File: src/rtl/rv32i_types.sv
// Shared RV32I type definitions: memory funct3 encodings and the
// data-memory request FSM states.
package rv32i_types;

    typedef enum logic [2:0] {
        lb  = 3'b000,
        lh  = 3'b001,
        lw  = 3'b010,
        lbu = 3'b100,
        lhu = 3'b101
    } load_funct3_t;

    typedef enum logic [2:0] {
        sb = 3'b000,
        sh = 3'b001,
        sw = 3'b010
    } store_funct3_t;

    typedef enum logic [1:0] {
        IDLE,
        BUSY,
        DONE
    } dmem_state_t;

endpackage

File: src/rtl/store_align.sv
// Combinational lane alignment for a memory access: byte enables, shifted
// store data and the alignment check.
module store_align
    import rv32i_types::*;
(
    input  logic        req_write,
    input  logic [2:0]  funct3,
    input  logic [1:0]  offset,
    input  logic [31:0] store_data,
    output logic [3:0]  mbe,
    output logic [31:0] wdata,
    output logic        misaligned
);

    always_comb begin
        wdata      = store_data << {offset, 3'b000};
        mbe        = 4'b1111;
        misaligned = 1'b0;
        if (req_write) begin
            case (store_funct3_t'(funct3))
                sb:      mbe = 4'b0001 << offset;
                sh:      mbe = 4'b0011 << offset;
                default: mbe = 4'b1111;
            endcase
        end
        // sh/sw share their encodings with lh/lw, so one check covers both.
        case (load_funct3_t'(funct3))
            lw:       misaligned = (offset != 2'b00);
            lh, lhu:  misaligned = offset[0];
            default:  misaligned = 1'b0;
        endcase
    end

endmodule

File: src/rtl/dmem_req_unit.sv
// MEM-stage data-memory request unit: issues one load/store per request,
// waits for the memory response and returns the lane-shifted load word.
module dmem_req_unit
    import rv32i_types::*;
(
    input  logic        clk,
    input  logic        rst,
    input  logic        req_valid,
    input  logic        req_write,
    input  logic [2:0]  funct3,
    input  logic [31:0] addr,
    input  logic [31:0] store_data,
    output logic [31:0] dmem_address,
    output logic        dmem_read,
    output logic        dmem_write,
    output logic [31:0] dmem_wdata,
    output logic [3:0]  dmem_mbe,
    input  logic        dmem_resp,
    input  logic [31:0] dmem_rdata,
    output logic [31:0] load_data,
    output logic        done,
    output logic        misaligned,
    output logic        stall
);

    dmem_state_t state;
    logic        write_q;
    logic [1:0]  offset_q;
    logic [3:0]  mbe_next;
    logic [31:0] wdata_next;
    logic        misaligned_next;

    store_align u_store_align (
        .req_write  (req_write),
        .funct3     (funct3),
        .offset     (addr[1:0]),
        .store_data (store_data),
        .mbe        (mbe_next),
        .wdata      (wdata_next),
        .misaligned (misaligned_next)
    );

    assign stall = req_valid && (state != DONE);

    always_ff @(posedge clk or posedge rst) begin
        if (rst) begin
            state        <= IDLE;
            write_q      <= 1'b0;
            offset_q     <= 2'b00;
            dmem_read    <= 1'b0;
            dmem_write   <= 1'b0;
            dmem_address <= '0;
            dmem_wdata   <= '0;
            dmem_mbe     <= '0;
            load_data    <= '0;
            done         <= 1'b0;
            misaligned   <= 1'b0;
        end else begin
            case (state)
                IDLE: begin
                    if (req_valid) begin
                        write_q  <= req_write;
                        offset_q <= addr[1:0];
                        if (misaligned_next) begin
                            // Illegal alignment completes without touching memory.
                            state      <= DONE;
                            done       <= 1'b1;
                            misaligned <= 1'b1;
                        end else begin
                            state        <= BUSY;
                            dmem_read    <= ~req_write;
                            dmem_write   <= req_write;
                            dmem_address <= {addr[31:2], 2'b00};
                            dmem_wdata   <= wdata_next;
                            dmem_mbe     <= mbe_next;
                        end
                    end
                end
                BUSY: begin
                    if (dmem_resp) begin
                        dmem_read  <= 1'b0;
                        dmem_write <= 1'b0;
                        if (!write_q)
                            load_data <= dmem_rdata >> {offset_q, 3'b000};
                        done  <= 1'b1;
                        state <= DONE;
                    end
                end
                DONE: begin
                    done       <= 1'b0;
                    misaligned <= 1'b0;
                    state      <= IDLE;
                end
                default: state <= IDLE;
            endcase
        end
    end

endmodule

File: config.mk
export PLATFORM = asap7
export DESIGN_NAME = dmem_req_unit
export DESIGN_NICKNAME = d
export VERILOG_FILES = /design/src/rtl/rv32i_types.sv /design/src/rtl/store_align.sv /design/src/rtl/dmem_req_unit.sv
export SDC_FILE = /design/constraint.sdc
export NUM_CORES = 1
export LEC_CHECK = 0
export ABC_AREA = 1
export BUFFER_PORTS_ARGS = -buffer_cell BUFx2_ASAP7_75t_R
export CAP_MARGIN = 40
export CORE_MARGIN = 2
export CORE_UTILIZATION = 40
export CORNER = BC
export DETAILED_ROUTE_END_ITERATION = 12
export PLACE_DENSITY_LB_ADDON = 0.1
export SKIP_LAST_GASP = 1
export SLEW_MARGIN = 20
export SYNTH_ARGS = -nofsm -noshare
export SYNTH_HDL_FRONTEND = slang
export SYNTH_HIERARCHICAL = 1
export SYNTH_MINIMUM_KEEP_SIZE = 0
export SYNTH_SLANG_ARGS = --single-unit
File: constraint.sdc
# times in ps, capacitances in fF
create_clock -name clk -period 320 [get_ports clk]
set_input_delay 64 -clock clk [delete_from_list [all_inputs] [get_ports clk]]
set_output_delay 64 -clock clk [all_outputs]
set_load 1 [all_outputs]
=== Word-level counts from Yosys, hierarchy flattened ===
Index checks and enable logic that the tools add are counted.

* $add $sub $neg: 0
* $mul: 0
* Divide/modulo/power cells: 0
* Magnitude comparators: 0
* Equality and inequality tests: 10
* Shift operators: 4
* Muxes and demuxes: 19
* Bitwise operators: 3
* Reductions and logical operators: 15

{| class="wikitable"
|+ Operators by type and width
! operator !! count
|-
| $shl A32 B5 Y32 || 1
|-
| $shr A32 B5 Y32 || 1
|-
| $ne A2 B2 Y1 const B || 5
|-
| $reduce_and A3 Y1 || 3
|-
| $mux W1 || 8
|-
| $pmux W1 S2 || 4
|-
| $pmux W4 S2 || 1
|-
| $reduce_and A4 Y1 || 2
|-
| $mux W2 || 3
|-
| $reduce_bool A2 Y1 || 3
|-
| $mux W4 || 1
|-
| $pmux W2 S2 || 1
|-
| $reduce_and A2 Y1 || 2
|-
| $shl A1 B2 Y4 const A || 1
|-
| $shl A2 B2 Y4 const A || 1
|-
| $eq A3 B1 Y1 const B || 1
|-
| $eq A3 B2 Y1 const B || 1
|-
| $eq A3 B3 Y1 const B || 1
|-
| $logic_not A3 Y1 || 1
|-
| $not A1 Y1 || 3
|-
| $pmux W1 S3 || 1
|-
| $reduce_bool A3 Y1 || 1
|-
| $eq A2 B1 Y1 const B || 1
|-
| $eq A2 B2 Y1 const B || 1
|-
| other kinds (3) || 3
|}

* Flip-flop bits (word level): 107
* Bits in latches: 0
* Memory bits (writable): 0
* ROM bits: 0
* Bits of input ports: 104
* Output and inout port bits: 105
* Memories kept: 0

=== Longest topological paths before layout ===
Gate-level depths: netlist of the first run.

* Word-level depth: 6
* Mapped depth: 10
* Gate-level depth less buffers: 8

=== Modules after synthesis ===
Netlist of the first run, hierarchy kept.

{| class="wikitable"
|+ By module, submodules not included
! module !! instances !! cells an instance !! area each (µm²) !! seq. area each (µm²)
|-
| dmem_req_unit || 1 || 564 || 80.788 || 40.562
|-
| store_align || 1 || 165 || 15.455 || 0.000
|}

=== Worst setup path after synthesis of the first run ===
OpenSTA, ideal clock, no wires.

* Path kind: input to register
* Start point: input addr[0]
* End point: register dmem_mbe[1]
* Data arrival time: 212.9 ps
* Required time: 304.9 ps
* Path slack: 92.0 ps
* Stages: 10
* Buffers on the path: 4
* Path through: BUFx6f -> BUFx12f -> NOR2x2 -> OAI21x1 -> INVx1 -> NAND2x2 -> BUFx6f -> BUFx6f -> NOR2x1 -> AOI21x1

* Cells in the longest elaborated chain, start to end: 4
* Elaborated cells on any way between the ends: 8

{| class="wikitable"
|+ RTL lines
! item !! line !! source
|-
| start: declaration || dmem_req_unit.sv:11 || <nowiki>input logic [31:0] addr,</nowiki>
|-
| $reduce_bool A2 Y1 || store_align.sv:28 || <nowiki>lw: misaligned = (offset != 2'b00);</nowiki>
|-
| $pmux W1 S2 (*) || store_align.sv:27 || <nowiki>case (load_funct3_t'(funct3))</nowiki>
|-
| via misaligned_next || dmem_req_unit.sv:31 || <nowiki>logic misaligned_next;</nowiki>
|-
| $not A1 Y1 (no source line) (*) || n/a ||
|-
| $reduce_and A3 Y1 (no source line) (*) || n/a ||
|-
| end signal: assignment || dmem_req_unit.sv:75 || <nowiki>dmem_mbe <= mbe_next;</nowiki>
|-
| end: declaration || dmem_req_unit.sv:17 || <nowiki>output logic [3:0] dmem_mbe,</nowiki>
|}

Mark *: on every way through the listed nets, which the timed path passes. The rest lies on a longest branch.
A chain may end at the register's enable or synchronous reset.

=== Final worst setup path of the first run ===
* Start point: register state[1]
* End point: register dmem_address[9]

* Cells in the longest elaborated chain, start to end: 2

{| class="wikitable"
|+ RTL lines
! item !! line !! source
|-
| start: declaration || dmem_req_unit.sv:26 || <nowiki>dmem_state_t state;</nowiki>
|-
| start signal: assignment || dmem_req_unit.sv:47 || <nowiki>state <= IDLE;</nowiki>
|-
| start signal: assignment || dmem_req_unit.sv:66 || <nowiki>state <= DONE;</nowiki>
|-
| start signal: assignment || dmem_req_unit.sv:70 || <nowiki>state <= BUSY;</nowiki>
|-
| $logic_not A2 Y1 || dmem_req_unit.sv:59 || <nowiki>case (state)</nowiki>
|-
| $reduce_and A3 Y1 (no source line) || n/a ||
|-
| end signal: assignment || dmem_req_unit.sv:73 || <nowiki>dmem_address <= {addr[31:2], 2'b00};</nowiki>
|-
| end: declaration || dmem_req_unit.sv:13 || <nowiki>output logic [31:0] dmem_address,</nowiki>
|}

Every way passes these cells.

==> results of run 1 <==
[cells by family after synthesis]
family / after synthesis
other cells: 2
compound gates: 202
buf+inv: 196
simple gates: 222
flops: 107
[cells in the final DEF, fill, tap and decap left out, drive strengths merged, types with 5 or more instances in the layout]
cell       count
BUF          232
OA21          18
NAND2         43
NAND3          5
OAI21         52
OAI22         17
AOI211         8
TIEHI        107
DFFASRHQN    107
INV          158
NOR2         132
AND2          40
AO21          21
AOI21         85
[final timing paths]
path | start | to | slack (ps) | cells past startpoint
hold reg to reg | load_data[26]$_DFFE_PP0P_ | load_data[26]$_DFFE_PP0P_ | 40 | 1
min in group asynchronous | rst | dmem_address[26]$_DFFE_PP0P_ | 40 | 2
setup reg to reg | state[1]$_DFFE_PP0P_ | dmem_address[9]$_DFFE_PP0P_ | 65 | 6
max in group asynchronous | rst | dmem_address[6]$_DFFE_PP0P_ | 198 | 3
hold / removal | addr[2] | dmem_address[2]$_DFFE_PP0P_ | 20 | 3
setup / recovery | state[1]$_DFFE_PP0P_ | dmem_address[9]$_DFFE_PP0P_ | 65 | 6
[sequential cells by signal (all words and copies together) (netlist names)]
register      cells
dmem_address     30
done              1
dmem_wdata       32
dmem_mbe          4
dmem_read         1
dmem_write        1
offset_q          2
state             2
misaligned        1
load_data        32
write_q           1
[power by group through the flow]
| stage | clock network (mW) | registers [mW] | logic (mW) |
|---|---|---|---|
| floorplan | 0 | 1.04 | 1.01 |
| global placement | 0 | 1.08 | 1.36 |
| detailed placement | 0 | 1.08 | 1.37 |
| CTS | 0.297 | 1.06 | 1.37 |
| global route | 0.311 | 1.08 | 1.43 |
| finish | 0.290 | 1.06 | 1.34 |
[critical path: cells and delay by family, from the launching register on]
| family | cells | cell delay, ps |
|---|---|---|
| and+or+nand+nor | 4 | 112 |
| AOI/OAI and AO/OA | 1 | 11 |
| buffers and inverters | 1 | 38 |
| DFF | 1 | 72 |
[layout make-up]
class	instances	area, um^2
tie cells	109	4.77
inverters	154	6.91
fillers	1376	114
multi-input cells	424	44.4
well taps	112	3.27
repair buffers	223	16.9
flip-flops and latches	107	40.6
clock buffers	9	0.919
clock inverters	7	1.44
[metal layers]
metal / track usage (%) / up-vias
M4: 3.38 / 126
M1: - / 2716
M6: 0 / 0
M5: 2.92 / 2
M7: 0 / -
M2: 17.5 / 3753
M3: 12.4 / 391
==> impl_summary.txt, run 1 <==
----------------------------------------------------
[Outcome]
  Run status ... finished clean

[Power]
  Largest vdd supply drop ... 0.00625 V
  Power after layout ... between 2 and 3 mW
  Internal power contribution ... 1.54 mW
  Clock Power Share ... 10.8%
  Total power density per cell area ... roughly 23000 nW/um^2
  Fraction of power consumed by combinational cells ... between 40 and 50%
  Switching power share of the total ... 42.9%
  Static Leak ... 54.6 nW
  Switching pwr ... approximately 1.2 mW
  Seq pwr share ... 39.4%

[CTS]
  Number of sinks driven by the clock tree ... 107
  Clock Latency Late Sink ... 52 ps
  Buffer type at the clock tree root ... BUFx4_ASAP7_75t_R
  Clock Tree Buf Depth ... 2
  PostCTS Resize Cnt ... 0
  Hold Buf Count CTS ... 0
  CTS clk-pin slew, worst paths ... 27 ps
  Number of CTS-inserted buffers ... 9
  CTS tree ... done
  Total number of H-tree levels ... 3
  Setup fix buffers added after clock tree synthesis ... 0

[Worst setup path]
  Capturing element type of the critical path ... flop
  Required time of the worst setup path ... around 360 ps
  Cell at the slowest stage of the critical path ... DFFASRHQNx1_ASAP7_75t_R
  Crit path arrival time ... 294 ps
  Cell chain of the critical path ... NAND2x2, NOR2x2, NAND2x2, BUFx3, NOR2x1, AOI21x1
  Crit path launch type ... flop
  Critical path peak fanout ... 21
  Longest individual stage delay on the worst path ... 72 ps
  Cell with the most instances on the worst path ... NAND2x2_ASAP7_75t_R
  Critical Setup Path Class ... reg2reg

[Logic synthesis]
  Commonest register cell after synthesis ... DFFASRHQNx1_ASAP7_75t_R
  Largest area contributor in the netlist ... DFFASRHQNx1_ASAP7_75t_R
  Total of flip-flops plus latches after synthesis ... 107
  Part of the Yosys area used for sequential elements ... around 42%
  Area fraction of the dominant cell type after synthesis ... 42.1%
  FFs w/ async S/R, synth ... 100%
  Most instantiated library cell after synthesis ... INVx1_ASAP7_75t_R
  Cell count after synthesis ... 729
  Mean instance size in the synthesized netlist ... roughly 0.13 um^2
  Top cells by area, synth ... DFFASRHQNx1_ASAP7_75t_R (42%), NOR2x1_ASAP7_75t_R (11%), AOI21x1_ASAP7_75t_R (10%), INVx1_ASAP7_75t_R (6.9%), OAI21x1_ASAP7_75t_R (6.3%)
  Synthesized area ... 96.2 um^2
  Synth cell types ... 27
  Synth Warn # ... 33
  Most instantiated cells after synthesis ... INVx1_ASAP7_75t_R (151), NOR2x1_ASAP7_75t_R (126), DFFASRHQNx1_ASAP7_75t_R (107), AOI21x1_ASAP7_75t_R (85), OAI21x1_ASAP7_75t_R (52)
  Complex-gate fraction of the synthesized area ... 24.6%
  Synthesized-area fraction occupied by and/or/nand/nor cells ... 21.5%
  Xor and xnor area share after synthesis ... 0%
  Dominant combinational cell family by area after synthesis ... compound AO/OA/AOI/OAI gates
  Adder and majority cell fraction of the synthesized area ... 0%

[STA]
  Aggregate negative setup slack ... 0 ps
  Slew at the pin closest to its max-slew limit ... 144 ps
  Post-route minimum period ... 255 ps
  Worst slew margin relative to its limit ... 55.1%
  Fraction of the cycle the final worst path needs ... between 70% and 80%
  Worst hold slack after final layout ... 20.4 ps
  Setup repair after global routing missed its margin ... no
  Worst-case clock skew ... about 4.7 ps
  Number of hold-slack violations in the final timing report ... 0
  Final Worst Setup Slack ... 65.3 ps
  Pins Over Slew Limit ... 0
  Max Clock Freq ... 3930 MHz
  Final setup fails ... 0

[Route]
  Post-route DRC ... 0
  Routed length on M4 ... 240 um
  Total number of vias ... 6988
  Iteration-0 DRC count of the detailed router ... 131
  Antenna-violating nets left ... 0
  M3 wirelength from detailed routing ... 962 um
  Average via count per standard cell ... 6.10
  Total length of routed wires ... approximately 2300 um
  Drt first pass iters ... 4
  Wire length on M2 ... 973 um
  Avg WL per Cell ... 2.03 um

[Placement]
  Half-perimeter wire length after detailed placement ... roughly 1900 um
  Dpl cells ... 1129
  Buffers on Ports ... 206
  Post-placement setup slack ... between 50 and 60 ps
  Placer congestion estimate ... 0.538
  Placement Cell Area ... 117 um^2

[Layout]
  Post-route core utilization ... approximately half
  Final std cell area, no fill ... 119 um^2
  Area overhead of the layout relative to synthesis ... 23.8%
  Fraction of layout instances using a drive strength above 1 ... 30.6%
  Final Net Count ... between 1000 and 1500
  Non-filler instance count after layout ... 1145
  Final antenna diode count ... 0

[Floorplanning]
  Std cell rows ... between 50 and 60
  Height of the die ... a little under 20 um
  Boundary pin count ... approximately 210
  Die footprint ... roughly 380 um^2
  Die width ... 19.5 um
  Initial cell density of the core ... 41.2%
  Core Area ... roughly 230 um^2

[GRT]
  Total global routing track utilization ... 7.30%
  Maximum number of pins on one net before global-route repair ... 54
  Wire length of the first global-routing pass ... ~3600 um
  Global-route congestion overflow total ... 0
  Via count of the first global-routing pass ... 6276

[Hold path]
  Worst Hold Class ... in2reg

[Run]
  Max-Cap Viols ... 0

----------------------------------------------------
(Power assumes the default switching activity.)
==> run 2, diff against run 1 <==
- clock period: 320 -> 200 ps (I/O delays scaled with it)
==> impl_summary.txt, run 2 (synthesized netlist as in run 1, its figures left out) <==
----------------------------------------------------
[Power]
  Static Leak ... 65.4 nW (+20%)
  Power after layout ... 4.67 mW (+73%)
  Largest vdd supply drop ... 0.0100 V (+60%)
  Total power density per cell area ... 35800 nW/um^2 (+58%)

[Placement]
  Buffers on Ports ... 206 (unchanged)
  Dpl cells ... 1151 (+1.9%)
  Placer congestion estimate ... 0.556 (+3.3%)
  Half-perimeter wire length after detailed placement ... 1910 um (+2.0%)

[STA]
  Slew at the pin closest to its max-slew limit ... 83.5 ps (-60.3 ps)
  Final setup fails ... 7 (+7)
  Fraction of the cycle the final worst path needs ... 102% (+22 points)
  Pins Over Slew Limit ... 0 (unchanged)
  Worst hold slack after final layout ... 2.93 ps (-17.5 ps)
  Worst slew margin relative to its limit ... 73.9% (+19 points)
  Max Clock Freq ... 4900 MHz (+25%)
  Number of hold-slack violations in the final timing report ... 0 (unchanged)
  Post-route minimum period ... 204 ps (-50.6 ps)
  Worst-case clock skew ... 5.24 ps (+0.554 ps)
  Setup repair after global routing missed its margin ... yes
  Aggregate negative setup slack ... -22.3 ps (-22.3 ps)
  Final Worst Setup Slack ... -4.11 ps (-69.4 ps)

[Layout]
  Fill cell count ... 1403 (+2.0%)
  Fraction of layout instances using a drive strength above 1 ... 38.2% (+7.7 points)
  Final antenna diode count ... 0 (unchanged)
  Most common cell after layout, fill and taps aside ... BUFx2_ASAP7_75t_R
  Final Net Count ... 1218 (+7.6%)
  Registers with the most flip-flops ... dmem_wdata (32), load_data (32), dmem_address (30)
  Area taken by flip-flops and latches ... 40.6 um^2 (unchanged)
  Area of the multi-input gates ... 45.9 um^2 (+3.3%)
  Non-filler instance count after layout ... 1231 (+7.5%)
  Leading cell types in the layout, fill and taps excluded ... BUFx2_ASAP7_75t_R (246), INVx1_ASAP7_75t_R (149), DFFASRHQNx1_ASAP7_75t_R (107), TIEHIx1_ASAP7_75t_R (107), NOR2x1_ASAP7_75t_R (101)
  Area overhead of the layout relative to synthesis ... 35.3%
  Post-route core utilization ... 55.8% (+4.7 points)

[Worst setup path]
  Capturing element type of the critical path ... flop
  Critical path peak fanout ... 5 (-76%)
  Required time of the worst setup path ... 238 ps (-121 ps)
  Register-to-Register Setup Slack ... -4 ps (-69 ps)
  Logic depth of the worst register-to-register path ... 11 (+5)
  Crit path launch type ... flop
  Start of the worst register-to-register path ... state[0]$_DFFE_PP0P_
  Crit path arrival time ... 242 ps (-51 ps)
  Critical Setup Path Class ... reg2reg
  Worst R2R End ... dmem_address[3]$_DFFE_PP0P_

[GRT]
  Routing usage on M2 ... 17.3% (-0.15 points)
  Via count of the first global-routing pass ... 6651 (+6.0%)
  Maximum number of pins on one net before global-route repair ... 51 (-5.6%)
  Wire length of the first global-routing pass ... 3670 um (+2.5%)
  GR M4 Demand/Resource ... 3.18% (-0.20 points)
  Global-route congestion overflow total ... 0 (unchanged)
  Global routing's busiest layer ... M2
  M3 usage in global routing ... 13.0% (+0.55 points)
  Total global routing track utilization ... 7.43% (+0.12 points)

[Route]
  Routed length on M4 ... 219 um (-8.8%)
  Drt first pass iters ... 4 (unchanged)
  Avg WL per Cell ... 1.98 um (-2.7%)
  Average via count per standard cell ... 5.94 (-2.6%)
  Antenna-violating nets left ... 0 (unchanged)
  Total number of vias ... 7317 (+4.7%)
  Iteration-0 DRC count of the detailed router ... 100 (-24%)
  Post-route DRC ... 0 (unchanged)
  M3 wirelength from detailed routing ... 1050 um (+9.1%)
  Total length of routed wires ... 2440 um (+4.6%)
  Wire length on M2 ... 996 um (+2.4%)

[Hold path]
  Hold path cells ... 3 (unchanged)
  Worst Hold Class ... in2reg
  Launch instance of the worst min-delay path ... dmem_rdata[10]
  Worst Hold Endpoint ... load_data[10]$_DFFE_PP0P_

[Run]
  Max-Cap Viols ... 0 (unchanged)

[CTS]
  CTS clk-pin slew, worst paths ... 25 ps (-2 ps)
  Number of CTS-inserted buffers ... 9 (unchanged)
  Total number of H-tree levels ... 3 (unchanged)
  CTS tree ... done
  Clock Latency Late Sink ... 52 ps (about the same)
  Number of sinks driven by the clock tree ... 107 (unchanged)
  Clock Tree Buf Depth ... 2 (unchanged)
  Buffer type at the clock tree root ... BUFx4_ASAP7_75t_R

[Outcome]
  Run status ... complete, but fails checks
  Violations in the final reports ... negative setup slack

[Floorplanning]
  Core Area ... 234 um^2 (unchanged)
  Boundary pin count ... 209 (unchanged)
  Height of the die ... 19.5 um (unchanged)
  Die footprint ... 381 um^2 (unchanged)
  Die width ... 19.5 um (unchanged)
  Std cell rows ... 56 (unchanged)
  Initial cell density of the core ... 41.2% (unchanged)

----------------------------------------------------
==> run 2: cell count changes in the layout (fill, tap and decap cells not counted), moves of 4 or more <==
| cell | previous run | this run |
|---|---|---|
| BUFx6f_ASAP7_75t_R | 7 | 17 |
| BUFx2_ASAP7_75t_R | 206 | 246 |
| NOR2x2_ASAP7_75t_R | 6 | 31 |
| BUFx4f_ASAP7_75t_R | 0 | 4 |
| BUFx12f_ASAP7_75t_R | 0 | 7 |
| NOR2x1_ASAP7_75t_R | 126 | 101 |
| BUFx3_ASAP7_75t_R | 10 | 33 |
==> run 2: per-stage QoR <==
stage	cell area (um^2)	setup WS, ps
2_1_floorplan	101	1.21
3_3_place_gp	120	2.92
3_5_place_dp	120	1.04
4_1_cts	125	0.678
5_1_grt	130	-12.1
6_report	130	-4.11
==> run 2: what timing repair did <==
item,in CTS,in global routing
endpoints found under the hold margin,37,7
hold buffers,37,4
resized for setup,2,46
setup buffers,3,19
endpoints found under the setup margin,1,47
cloned,0,2
pin swaps,0,3
==> run 2: area by class of cell <==
| cell class | count | share of cell area, % |
|---|---|---|
| Sequential cell | 107 | 31.2 |
| Inverter | 154 | 5.34 |
| Tie cell | 109 | 3.66 |
| Timing Repair Buffer | 309 | 20.2 |
| Multi-Input combinational cell | 424 | 35.2 |
| Clock buffer | 10 | 0.840 |
| Clock inverter | 6 | 1.02 |
| Tap cell | 112 | 2.51 |
==> run 2: power breakdown <==
| part | switching [mW] | internal (mW) |
|---|---|---|
| Combinational | 1.34 | 1.18 |
| Sequential | 0.283 | 1.38 |
| Clock | 0.312 | 0.162 |
==> run 2: how the worst max path moves through the flow <==
stage	startpoint	endpoint	cells past startpoint
after floorplan	addr[0]	dmem_mbe[1]$_DFFE_PP0P_	10
after global placement	funct3[1]	dmem_address[17]$_DFFE_PP0P_	10
after detailed placement	funct3[1]	dmem_address[16]$_DFFE_PP0P_	10
after CTS	state[0]$_DFFE_PP0P_	dmem_address[28]$_DFFE_PP0P_	8
after global routing	state[0]$_DFFE_PP0P_	dmem_address[9]$_DFFE_PP0P_	11
final	state[0]$_DFFE_PP0P_	dmem_address[3]$_DFFE_PP0P_	11
==> run 2: critical path, cell delays in order, from the launching register on <==
cell and delay (ps):
DFFASRHQNx1_ASAP7_75t_R 46, BUFx6f_ASAP7_75t_R 16, BUFx6f_ASAP7_75t_R 13, NAND2x2_ASAP7_75t_R 11
NOR2x2_ASAP7_75t_R 11, NAND2x2_ASAP7_75t_R 14, BUFx6f_ASAP7_75t_R 17, BUFx12f_ASAP7_75t_R 14
BUFx12f_ASAP7_75t_R 15, BUFx12f_ASAP7_75t_R 13, NOR2x2_ASAP7_75t_R 7, AOI21x1_ASAP7_75t_R 8
==> run 2: routing by layer <==
layer | vias up | part of all wire (%)
M7 | - | 0
M6 | 0 | 0
M5 | 0 | 6.9
M4 | 124 | 9.0
M3 | 385 | 43
M2 | 3920 | 41
M1 | 2888 | -
